==> config.mk <==
export PLATFORM = asap7
export DESIGN_NAME = imm_gen_pipe
export DESIGN_NICKNAME = d
export VERILOG_FILES = /design/src/rtl/imm_pkg.sv /design/src/rtl/imm_decode.sv /design/src/rtl/imm_gen_pipe.sv
export SDC_FILE = /design/constraint.sdc
export NUM_CORES = 1
export LEC_CHECK = 0
export BUFFER_PORTS_ARGS = -buffer_cell BUFx2_ASAP7_75t_R
export CORE_MARGIN = 1
export CORE_UTILIZATION = 40
export CORNER = BC
export CTS_BUF_LIST = BUFx4_ASAP7_75t_R BUFx8_ASAP7_75t_R
export DETAILED_ROUTE_END_ITERATION = 12
export GPL_ROUTABILITY_DRIVEN = 1
export GPL_TIMING_DRIVEN = 0
export PLACE_DENSITY = 0.59
export SYNTH_ARGS = -nofsm -noshare
export SYNTH_HDL_FRONTEND = slang
export SYNTH_SLANG_ARGS = --single-unit
==> constraint.sdc <==
# times in ps, capacitances in fF
create_clock -name clk -period 600 [get_ports clk]
set_input_delay 60 -clock clk [delete_from_list [all_inputs] [get_ports clk]]
set_output_delay 60 -clock clk [all_outputs]
set_load 2 [all_outputs]
==> src/rtl/imm_pkg.sv <==
// imm_pkg
// Shared types and constants for the LEGv8 immediate generator.
//   fmt_e     : format tag carried alongside every decoded immediate
//   OP_*      : opcode patterns, each sized to the instruction bits it matches
//   imm_res_t : one decoded result (immediate, format tag, illegal flag)
// The immediate field of imm_res_t is sized for the widest legal datapath
// (64 bits). Narrower instances use the low N bits, and the upper bits are
// always zero.
package imm_pkg;

  typedef enum logic [2:0] {
    FMT_NONE = 3'd0,
    FMT_D    = 3'd1,
    FMT_I    = 3'd2,
    FMT_CB   = 3'd3,
    FMT_B    = 3'd4,
    FMT_IW   = 3'd5
  } fmt_e;

  localparam int IMM_MAX_W = 64;

  // D-format loads/stores, matched on [31:21]
  localparam logic [10:0] OP_LDUR = 11'b11111000010;
  localparam logic [10:0] OP_STUR = 11'b11111000000;
  // CB-format conditional branches, matched on [31:24]
  localparam logic [7:0]  OP_CBZ  = 8'b10110100;
  localparam logic [7:0]  OP_CBNZ = 8'b10110101;
  // B-format unconditional branches, matched on [31:26]
  localparam logic [5:0]  OP_B    = 6'b000101;
  localparam logic [5:0]  OP_BL   = 6'b100101;
  // I-format arithmetic, matched on [31:22]
  localparam logic [9:0]  OP_ADDI = 10'b1001000100;
  localparam logic [9:0]  OP_SUBI = 10'b1101000100;
  // IW-format wide move, matched on [31:23]
  localparam logic [8:0]  OP_MOVZ = 9'b110100101;

  typedef struct packed {
    logic [IMM_MAX_W-1:0] imm;
    fmt_e                 fmt;
    logic                 illegal;
  } imm_res_t;

endpackage : imm_pkg

==> src/rtl/imm_decode.sv <==
// imm_decode
// Purely combinational decoder that turns a raw LEGv8 instruction word
// into an extended immediate, a format tag and an illegal-opcode flag.
// Ports:
//   instr : 32-bit raw instruction word
//   res   : decoded result; res.imm holds the N-bit immediate zero-padded
//           to the package-wide immediate width
// Parameter N selects the datapath width (32 or 64).
module imm_decode
  import imm_pkg::*;
#(
  parameter int N = 64
) (
  input  logic [31:0] instr,
  output imm_res_t    res
);

  logic [N-1:0] d_imm;
  logic [N-1:0] cb_imm;
  logic [N-1:0] b_imm;
  logic [N-1:0] i_imm;
  logic [N-1:0] iw_base;
  logic [N-1:0] iw_imm;
  logic [6:0]   iw_shamt;
  logic         iw_oob;
  logic         unused_rt;

  // The Rt/Rd field never contributes to an immediate
  assign unused_rt = ^instr[4:0];

  // Every candidate extension is formed at width N. The opcode match
  // below picks one of them.
  assign d_imm   = {{(N-9){instr[20]}}, instr[20:12]};
  assign cb_imm  = {{(N-21){instr[23]}}, instr[23:5], 2'b00};
  assign b_imm   = {{(N-28){instr[25]}}, instr[25:0], 2'b00};
  assign i_imm   = {{(N-12){1'b0}}, instr[21:10]};
  assign iw_base = {{(N-16){1'b0}}, instr[20:5]};

  // The MOVZ shift is 16 * hw. Bits pushed past N simply fall off the top.
  assign iw_shamt = {1'b0, instr[22:21], 4'b0000};
  assign iw_imm   = iw_base << iw_shamt;

  // A shift that places the whole field beyond the datapath
  // (hw >= 2 on a 32-bit core) cannot be represented.
  assign iw_oob   = (int'(iw_shamt) >= N);

  // Priority match: the first opcode family that fits wins
  always_comb begin
    res.imm     = '0;
    res.fmt     = FMT_NONE;
    res.illegal = 1'b1;
    if (instr[31:21] == OP_LDUR || instr[31:21] == OP_STUR) begin
      res.imm     = IMM_MAX_W'(d_imm);
      res.fmt     = FMT_D;
      res.illegal = 1'b0;
    end else if (instr[31:24] == OP_CBZ || instr[31:24] == OP_CBNZ) begin
      res.imm     = IMM_MAX_W'(cb_imm);
      res.fmt     = FMT_CB;
      res.illegal = 1'b0;
    end else if (instr[31:26] == OP_B || instr[31:26] == OP_BL) begin
      res.imm     = IMM_MAX_W'(b_imm);
      res.fmt     = FMT_B;
      res.illegal = 1'b0;
    end else if (instr[31:22] == OP_ADDI || instr[31:22] == OP_SUBI) begin
      res.imm     = IMM_MAX_W'(i_imm);
      res.fmt     = FMT_I;
      res.illegal = 1'b0;
    end else if (instr[31:23] == OP_MOVZ) begin
      res.fmt = FMT_IW;
      if (iw_oob) begin
        res.imm     = '0;
        res.illegal = 1'b1;
      end else begin
        res.imm     = IMM_MAX_W'(iw_imm);
        res.illegal = 1'b0;
      end
    end
  end

endmodule : imm_decode

==> src/rtl/imm_gen_pipe.sv <==
// imm_gen_pipe
// Registered immediate generator stage. It decodes the instruction, then
// passes the result through an output register backed by a one-entry skid
// register, which gives a two-deep, strictly ordered valid/ready stage.
// Ports:
//   clk, reset            : clock, asynchronous active-low reset
//   in_valid/in_ready     : upstream handshake; in_ready is registered
//   in_instr              : raw 32-bit instruction
//   out_valid/out_ready   : downstream handshake
//   out_imm/out_fmt/out_illegal : decoded result held until accepted
//   err_count             : saturating count of accepted illegal words
module imm_gen_pipe
  import imm_pkg::*;
#(
  parameter int N     = 64,
  parameter int ERR_W = 8
) (
  input  logic             clk,
  input  logic             reset,
  input  logic             in_valid,
  output logic             in_ready,
  input  logic [31:0]      in_instr,
  output logic             out_valid,
  input  logic             out_ready,
  output logic [N-1:0]     out_imm,
  output fmt_e             out_fmt,
  output logic             out_illegal,
  output logic [ERR_W-1:0] err_count
);

  localparam imm_res_t RES_RESET = '{imm: '0, fmt: FMT_NONE, illegal: 1'b0};

  imm_res_t         dec_res;
  imm_res_t         out_res_d,    out_res_q;
  imm_res_t         skid_res_d,   skid_res_q;
  logic             out_valid_d,  out_valid_q;
  logic             skid_valid_d, skid_valid_q;
  logic             in_ready_d,   in_ready_q;
  logic [ERR_W-1:0] err_count_d,  err_count_q;
  logic             accept;
  logic             out_free;

  imm_decode #(.N(N)) u_decode (
    .instr (in_instr),
    .res   (dec_res)
  );

  assign accept   = in_valid & in_ready_q;
  // The output register can take a new word if it is empty or its current
  // word leaves on this edge
  assign out_free = ~out_valid_q | out_ready;

  // Buffer steering. in_ready mirrors "skid empty", so a word is never
  // accepted while the skid is full. When the output frees up, the skid
  // entry always goes first, and a new word goes straight to the output
  // only when the skid is empty.
  always_comb begin
    out_res_d    = out_res_q;
    out_valid_d  = out_valid_q;
    skid_res_d   = skid_res_q;
    skid_valid_d = skid_valid_q;
    if (out_free) begin
      if (skid_valid_q) begin
        out_res_d    = skid_res_q;
        out_valid_d  = 1'b1;
        skid_valid_d = 1'b0;
      end else if (accept) begin
        out_res_d   = dec_res;
        out_valid_d = 1'b1;
      end else begin
        out_valid_d = 1'b0;
      end
    end else if (accept) begin
      skid_res_d   = dec_res;
      skid_valid_d = 1'b1;
    end
    in_ready_d = ~skid_valid_d;
  end

  // Count illegal words as they are accepted, stopping at all-ones
  always_comb begin
    err_count_d = err_count_q;
    if (accept && dec_res.illegal && (err_count_q != '1)) begin
      err_count_d = err_count_q + 1'b1;
    end
  end

  always_ff @(posedge clk or negedge reset) begin
    if (!reset) begin
      out_res_q    <= RES_RESET;
      out_valid_q  <= 1'b0;
      skid_res_q   <= RES_RESET;
      skid_valid_q <= 1'b0;
      in_ready_q   <= 1'b1;
      err_count_q  <= '0;
    end else begin
      out_res_q    <= out_res_d;
      out_valid_q  <= out_valid_d;
      skid_res_q   <= skid_res_d;
      skid_valid_q <= skid_valid_d;
      in_ready_q   <= in_ready_d;
      err_count_q  <= err_count_d;
    end
  end

  assign in_ready    = in_ready_q;
  assign out_valid   = out_valid_q;
  assign out_imm     = out_res_q.imm[N-1:0];
  assign out_fmt     = out_res_q.fmt;
  assign out_illegal = out_res_q.illegal;
  assign err_count   = err_count_q;

endmodule : imm_gen_pipe

# --- Yosys cells after proc, flatten, opt, wreduce, memory -nomap -nowiden ---
# Index checks and enable logic that the tools add are counted.
classes:
  addsub: 1
  magnitude_cmp: 1
  n_eq_ne: 10
  n_shift: 1
  n_mux: 13
  bitwise: 5
  n_reduce_logical: 9
ops:
  columns: ["cell", "n"]
  rows:
  - ["$mux 68", 7]
  - ["$mux 64", 1]
  - ["$shl 16x6->64", 1]
  - ["$eq 11x11->1 const B", 2]
  - ["$eq 10x10->1 const B", 2]
  - ["$eq 8x8->1 const B", 2]
  - ["$eq 9x9->1 const B", 1]
  - ["$add 8x1->8 const B", 1]
  - ["$ne 8x8->1 const B", 1]
  - ["$ge 6x7->1 const B", 1]
  - ["$eq 6x3->1 const B", 1]
  - ["$eq 6x6->1 const B", 1]
  - ["$mux 1", 5]
  - ["$logic_or 1x1->1", 4]
  - ["$reduce_and 2->1", 2]
  - ["$not 1->1", 3]
  - ["$logic_and 1x1->1", 2]
  - ["$reduce_bool 2->1", 1]
  - ["$and 1x1->1", 1]
  - ["$or 1x1->1", 1]
word_totals:
  register_bits: 147
  input_bits: 36
  out_inout_bits: 78
  wordCells: 50

# --- Longest topological paths before layout ---
# Gate-level depths: netlist of run 1.
depth:
  depth_word: 9
  ltp_mapped: 10
  depth_no_buf: 6

# --- Modules after synthesis ---
# A second synthesis of run 1 with hierarchy kept.
hier_totals:
  cells_unflattened: 984
  hier_area_um2: 131.876
by_module_without_submodules:
  columns: ["mod", "n_inst", "cells_per_inst", "area_per_inst_um2", "seq_area_each_um2"]
  rows:
  - ["imm_gen_pipe", 1, 725, 105.778, 55.725]
  - ["imm_decode", 1, 259, 26.098, 0.000]

# --- Least setup slack after synthesis of run 1 ---
# No wires, ideal clock.
synth_timing:
  path_kind: "input to register"
  start: "input in_instr[21]"
  end: "register out_res_q (netlist bit out_imm[33])"
  setup_time_ps: 15.4
  arrival_time_ps: 215.8
  required_time_ps: 584.6
  path_slack_ps: 368.8
  stages: 10
  n_path_buf: 4
  path_cell_list: "BUFx6f INVx3 AND3x2 AND4x1 BUFx6f AOI21x1 AND4x1 BUFx6f BUFx12f AOI221x1"
synth_between:
  elab_chain_len: 9
  elab_cells_between_ends: 13
  classes_between: "order compare: 1; eq/ne: 2; shift: 1; mux: 8; reduce/logical: 1"
synth_lines:
  columns: ["element", "line_no", "text"]
  rows:
  - ["start, declared", "imm_gen_pipe.sv:22", "input logic [31:0] in_instr,"]
  - ["$ge 6x7->1 / $shl 16x6->64 (equally long branches)", "imm_decode.sv:45, imm_decode.sv:41", null]
  - ["$mux 64", "imm_decode.sv:70", "if (iw_oob) begin"]
  - ["$mux 68", "imm_decode.sv:68", "end else if (instr[31:23] == OP_MOVZ) begin"]
  - ["$mux 68", "imm_decode.sv:64", "end else if (instr[31:22] == OP_ADDI || instr[31:22] == OP_SUBI) begin"]
  - ["$mux 68", "imm_decode.sv:60", "end else if (instr[31:26] == OP_B || instr[31:26] == OP_BL) begin"]
  - ["$mux 68", "imm_decode.sv:56", "end else if (instr[31:24] == OP_CBZ || instr[31:24] == OP_CBNZ) begin"]
  - ["$mux 68 *", "imm_decode.sv:52", "if (instr[31:21] == OP_LDUR || instr[31:21] == OP_STUR) begin"]
  - ["$mux 68 *", "imm_gen_pipe.sv:67", "end else if (accept) begin"]
  - ["$mux 68 *", "imm_gen_pipe.sv:63", "if (skid_valid_q) begin"]
  - ["end signal, assigned", "imm_gen_pipe.sv:97", "out_res_q <= out_res_d;"]
  - ["end, declared", "imm_gen_pipe.sv:34", "imm_res_t out_res_d, out_res_q;"]
# Every way passes the cells marked *; elsewhere a longest branch is shown, timed or not. The select of a mux whose other input is x is not followed.
# A chain may end at the register's enable or synchronous reset.

# --- Worst setup path in the final report of run 1 ---
layout_timing:
  start: "register in_ready_q, in the netlist in_ready"
  end: "register skid_res_q[22] (netlist name)"
layout_between:
  elab_chain_len: 2
layout_lines:
  columns: ["element", "line_no", "text"]
  rows:
  - ["start, declared", "imm_gen_pipe.sv:38", "logic in_ready_d, in_ready_q;"]
  - ["start signal, assigned", "imm_gen_pipe.sv:101", "in_ready_q <= in_ready_d;"]
  - ["$and 1x1->1", "imm_gen_pipe.sv:48", "assign accept = in_valid & in_ready_q;"]
  - ["$reduce_and 2->1 (no source line)", null, null]
  - ["end signal, assigned", "imm_gen_pipe.sv:99", "skid_res_q <= skid_res_d;"]
  - ["end, declared", "imm_gen_pipe.sv:35", "imm_res_t skid_res_d, skid_res_q;"]
# Every way passes these cells.

==> results.tsv, run 1 <==
metric	value	unit
f_max	4.34	GHz
origin of the critical flop-to-flop path	in_ready	
RSZ-0062 raised after global routing	false	
nets@finish	1025	
post-synth top area cell	DFFASRHQNx1	
core footprint	285	sq um
WL final	2870	um
TritonCTS clock tree	built	
# hold bufs at CTS	0	
Routed Antenna Nets	0	
# rows	62	
Setup-failing EPs final	0	
clk root buf	BUFx4	
Tmin final	230	ps
sw power	0.450	mW
total global-route track usage	0.0967	
DR vias/cell	7.52	
Placed Cells	1094	
Max-slew headroom	0.564	
Worst-path clk slew	15	ps
Post CTS Setup Buffer Count	0	
RR Endpoint	skid_res_q[22]	
First DRT Iteration DRCs	212	
clk_skew	4.93	ps
post-route cell area	139	sq um
routed length per instance	2.54	um
post-synthesis register bit count	147	
post-synth top area share	0.480	
pwr dens	9070	nW/um^2
crit path DAT	276	ps
Initial Utilization	0.408	
Die Y	19.0	um
Synth Instances	724	
overall power	1.26	mW
worst reg-to-reg path cell count	7	
Combinational Power Share	0.306	
Detailed Place HPWL	2080	um
n_diodes	0	
Max-Cap Viols	0	
part of the power in registers	0.444	
worst-case clock buffer depth	2	
Sw Share	0.356	
worst ir drop on vdd	2.97	mV
first-pass iteration count of the detailed router	4	
Int Pwr	0.814	mW
Mean Syn Cell Area	0.160	sq um
Ys Warns	1	
post-route insts no fill	1126	
M4 WL	278	um
layout cell share with drive strength beyond 1	0.278	
placed cell areas	134	sq um
Fin Setup TNS	0	ps
clk sink count	147	
Ports	114	
commonest non-fill, non-tap cells in the layout	BUFx2, DFFASRHQNx1, TIEHIx1	
RePlAce Congestion	0.557	
area of the die	362	sq um
CP startpoint kind	flop	
Synth area leaders	DFFASRHQNx1, AOI221x1, AOI22x1, AND3x1, NAND2x1	
Post-Syn Area	116	sq um
HP Class	primary input to asynchronous set/reset pin	
H-Tree Depth	4	
Leak	63.5	nW
final worst path period share	0.384	
Finished Core Util	0.489	
Port Buf Inserts	98	
Inserted Clock Buffers	17	
drt drc	0	
Remaining Overflow, GRT	0	
CP max FO	10	
highest routed layer	M5	
M2 wire length	1160	um
Die Span X	19.0	um
CP Class	flop to flop	
slack of the worst reg-to-reg path	370	ps
WL M3	1340	um
outcome	completed	
detailed-route via count	8466	
Worst-Margin Slew	139	ps
commonest non-fill, non-tap cell in the layout	BUFx2	
Slew Limit Fails	0	
final hold vios	0	
post_cts resized	0	
first-pass GRT wire length	4350	um
largest net degree at the start of global routing	55	
Setup crit end kind	flop	
area grow syn2layout	19.9	%
vias in the first global route	7495	
synth unique cells	42	
WP data required	645	ps
register area share after synthesis	0.480	
clock share of power	0.250	
worst-skew pair later-pin latency	61	ps
[per-layer routing]
metal,global-route usage,vias up
M1,-,2967
M2,0.239,4840
M3,0.182,572
M4,0.0307,87
M5,0.0248,0
M6,0,0
M7,0,-
[power groups by stage]
stage               registers (mW)  clock network (mW)  logic [mW]
global route                 0.567               0.332       0.409
finish                       0.561               0.316       0.387
detailed placement           0.570                   0       0.389
CTS                          0.561               0.321       0.391
floorplan                    0.558                   0       0.279
global placement             0.572                   0       0.386
[per-stage QoR]
step / setup slack, ps / hold slack [ps]
after detailed placement: 343 / 37.9
after CTS: 371 / 12.9
after global routing: 364 / 6.92
final: 370 / 8.24
after global placement: 281 / 37.6
after floorplan: 369 / 34.2
[sequential cells by signal (all words and copies together) (netlist names)]
register and count:
in_ready 1, out_valid 1, err_count 8, out_imm 64, skid_res_q 68, out_illegal 1, out_fmt 3, skid_valid_q 1
[worst max path at each step]
stage	start	endpoint	depth (start not counted)
global route	in_ready	skid_res_q[20]	7
floorplan	in_instr[21]	out_imm[33]	10
CTS	out_valid	out_imm[26]	8
detailed placement	in_instr[26]	out_imm[40]	10
global placement	reset	in_ready	1
finish	in_ready	skid_res_q[22]	7
[worst max-delay path, cell delays in order (launching register included)]
cell	delay (ps)
DFFASRHQNx1	44
INVx2	9
NAND2x1	29
OR2x2	24
BUFx2	18
BUFx2	27
BUFx2	34
OA21x2	23
[cells by family (layout without fill, tap and decap cells)]
kind of cell	count (synthesis)	in the layout	synth area share
simple gates	177	177	0.137
other cells	1	147	0.000377
xor+xnor	4	4	0.00552
buf+inv	171	303	0.0965
flops	147	147	0.480
compound gates	224	224	0.280
[synthesized netlist by cell type, drive strengths merged]
master and n:
AOI221 45, AO22 7, AOI211 4, OA22 1, AO31 1, XNOR2 4, BUF 73, OR4 2
OA31 1, AND4 7, AND2 14, NAND3 1, OR5 2, AO222 10, AND5 2, AO21 14
OR3 11, OA21 28, INV 98, NAND2 53, AO32 1, OA211 4, AOI22 51, AOI21 33
TIEHI 1, OAI21 2, OR2 4, OAI22 1, AO221 21, DFFASRHQN 147, AND3 73, NOR2 8
[area by class of cell]
cell class	count	area [sq um]
inverter	98	4.34
clock buffer	18	3.08
tie	147	6.43
clock inverter	14	2.26
tap	124	3.62
fill	1510	145
multi-input combinational	405	49.1
sequential	147	55.7
buffer	73	6.87
timing repair buffer	100	7.80
No activity file was read; power rests on OpenSTA's default activity.
==> run 2, diff against run 1 <==
--- a/config.mk
+++ b/config.mk
@@ -13,7 +13,7 @@
 export DETAILED_ROUTE_END_ITERATION = 12
 export GPL_ROUTABILITY_DRIVEN = 1
 export GPL_TIMING_DRIVEN = 0
-export PLACE_DENSITY = 0.59
+export PLACE_DENSITY = 0.62
 export SYNTH_ARGS = -nofsm -noshare
 export SYNTH_HDL_FRONTEND = slang
 export SYNTH_SLANG_ARGS = --single-unit
==> constraint.sdc (replaced) <==
# times in ps, capacitances in fF
create_clock -name clk -period 200 [get_ports clk]
set_input_delay 20 -clock clk [delete_from_list [all_inputs] [get_ports clk]]
set_output_delay 20 -clock clk [all_outputs]
set_load 2 [all_outputs]
==> run 2 against run 1 <==
  * Utilization grew 1.2 points
  * Via count grew 3.0%
  * Maximum frequency is 19% higher
  * Non-clock buffer count increased by 46
  * Critical path depth down 1
  * First-iteration DRC count is 23% lower
  * Setup slack worse by 360 ps
  * Register-to-register slack got worse by 360 ps
  * Clock skew fell by 0.64 ps
  * Hold slack worse by 5.5 ps
  * Power increased to 3.0 times the previous value
  * Clock-buffer cell count is the same
  * Largest cell class unchanged
==> results.tsv, run 2 (synthesis results as in run 1) <==
metric	value	unit	change
outcome	completed		
Slew Limit Fails	0		unchanged
RePlAce Congestion	0.558		+0.16%
area of the die	362	sq um	unchanged
Port Buf Inserts	98		unchanged
Ports	114		unchanged
DR vias/cell	7.44		-1.0%
drt drc	0		unchanged
post-route cell area	143	sq um	+2.5%
worst ir drop on vdd	7.40	mV	+150%
clk root buf	BUFx4		
TritonCTS clock tree	built		
max reg flops	68		unchanged
WL final	2930	um	+2.3%
Max-slew headroom	0.504		-0.0599
core footprint	285	sq um	unchanged
vias in the first global route	7532		+0.49%
H-Tree Depth	4		unchanged
Routed Antenna Nets	0		unchanged
Finished Core Util	0.501		+0.0122
CP max FO	6		-4
pwr dens	26600	nW/um^2	+190%
Hold Worst Slack	2.72	ps	-5.51 ps
HP Class	primary input to asynchronous set/reset pin		
WL M3	1400	um	+4.9%
CP Class	flop to flop		
routed length per instance	2.50	um	-1.7%
Setup crit start	err_count[3]		
commonest non-fill, non-tap cell in the layout	BUFx2		
largest net degree at the start of global routing	58		+5.5%
final worst path period share	0.966		+0.582
# rows	62		unchanged
Max-Cap Viols	0		unchanged
clk sink count	147		unchanged
Setup WS pre-CTS	-19.3	ps	-362 ps
Final WS setup	6.79	ps	-363 ps
final hold vios	0		unchanged
nets@finish	1071		+4.5%
First DRT Iteration DRCs	163		-23%
part of the power in registers	0.441		-0.003
f_max	5.18	GHz	+19%
Combinational Power Share	0.326		+0.020
RSZ-0062 raised after global routing	false		
layout cell share with drive strength beyond 1	0.315		+0.0367
Worst-path clk slew	17	ps	+2 ps
Sw Share	0.350		-0.00642
crit path DAT	243	ps	-33 ps
origin of the critical flop-to-flop path	err_count[3]		
worst-skew pair later-pin latency	61	ps	about the same
CP startpoint kind	flop		
detailed-route via count	8716		+3.0%
Die Span X	19.0	um	unchanged
clock share of power	0.233		-0.017
placed cell areas	134	sq um	about the same
Setup-failing EPs final	0		unchanged
Remaining Overflow, GRT	0		unchanged
sw power	1.33	mW	+190%
area grow syn2layout	22.9	%	
M4 WL	266	um	-4.3%
Largest Register	skid_res_q		
Inserted Clock Buffers	17		unchanged
WP data required	249	ps	-396 ps
clk_skew	4.29	ps	-0.637 ps
Leak	67.4	nW	+6.1%
M2 wire length	1180	um	+1.1%
highest routed layer	M5		
total global-route track usage	0.0969		+0.000246
Initial Utilization	0.408		unchanged
Detailed Place HPWL	2060	um	-0.94%
commonest non-fill, non-tap cells in the layout	BUFx2, DFFASRHQNx1, TIEHIx1		
worst reg-to-reg path cell count	6		-1
post-route insts no fill	1171		+4.0%
first-pass iteration count of the detailed router	4		unchanged
Setup crit end kind	flop		
Placed Cells	1094		unchanged
first-pass GRT wire length	4360	um	+0.34%
n_diodes	0		unchanged
Int Pwr	2.47	mW	+200%
Worst-Margin Slew	159	ps	+19.2 ps
Die Y	19.0	um	unchanged
Tmin final	193	ps	-37.2 ps
worst-case clock buffer depth	2		unchanged
[run 2: cell type report]
| type | instances | area, sq um |
|---|---|---|
| repair buffers | 147 | 11.4 |
| plain buffers | 72 | 7.51 |
| clock inverters | 13 | 1.22 |
| well taps | 124 | 3.62 |
| inverters | 98 | 4.37 |
| tie cells | 147 | 6.43 |
| fillers | 1525 | 142 |
| flip-flops and latches | 147 | 55.7 |
| clock buffers | 18 | 3.08 |
| multi-input cells | 405 | 49.4 |
[run 2: final timing paths]
path / end / slack, ps
setup / recovery: err_count[5] / 7
hold / removal: skid_res_q[7] / 3
setup reg to reg: err_count[5] / 7
hold reg to reg: skid_res_q[49] / 38
max in group asynchronous: skid_res_q[62] / 118
min in group clk: skid_res_q[5] / 5
[run 2: critical path: stages (launching register included)]
cell and delay [ps]:
DFFASRHQNx1 45, OR4x1 33, OR5x1 28, AND3x1 14, AND4x2 19, AND3x4 22
XNOR2x2 20
[run 2: timing repair]
item	in CTS	in global routing
resized for setup	24	12
hold buffers	38	0
setup buffers	5	3
setup endpoints to repair	121	115
cloned	1	0
hold endpoints to repair	119	0
pin swaps	0	3
[run 2: power by group through the flow]
stage / combinational, mW / sequential (mW) / clock, mW
after global placement: 1.16 / 1.71 / 0
final: 1.24 / 1.67 / 0.884
after detailed placement: 1.17 / 1.71 / 0
after CTS: 1.23 / 1.68 / 0.889
after floorplan: 0.839 / 1.67 / 0
after global routing: 1.30 / 1.69 / 0.919
[run 2: per-stage QoR]
step / total power [mW] / TNS, ps
detailed placement: 2.88 / -1415
finish: 3.80 / 0
floorplan: 2.51 / 0
CTS: 3.80 / 0
global route: 3.92 / 0
global placement: 2.87 / -2618
[run 2: layer usage]
layer,up-vias,GRT usage
M1,3058,-
M2,4984,0.240
M3,585,0.185
M4,89,0.0271
M5,0,0.0238
M6,0,0
M7,-,0
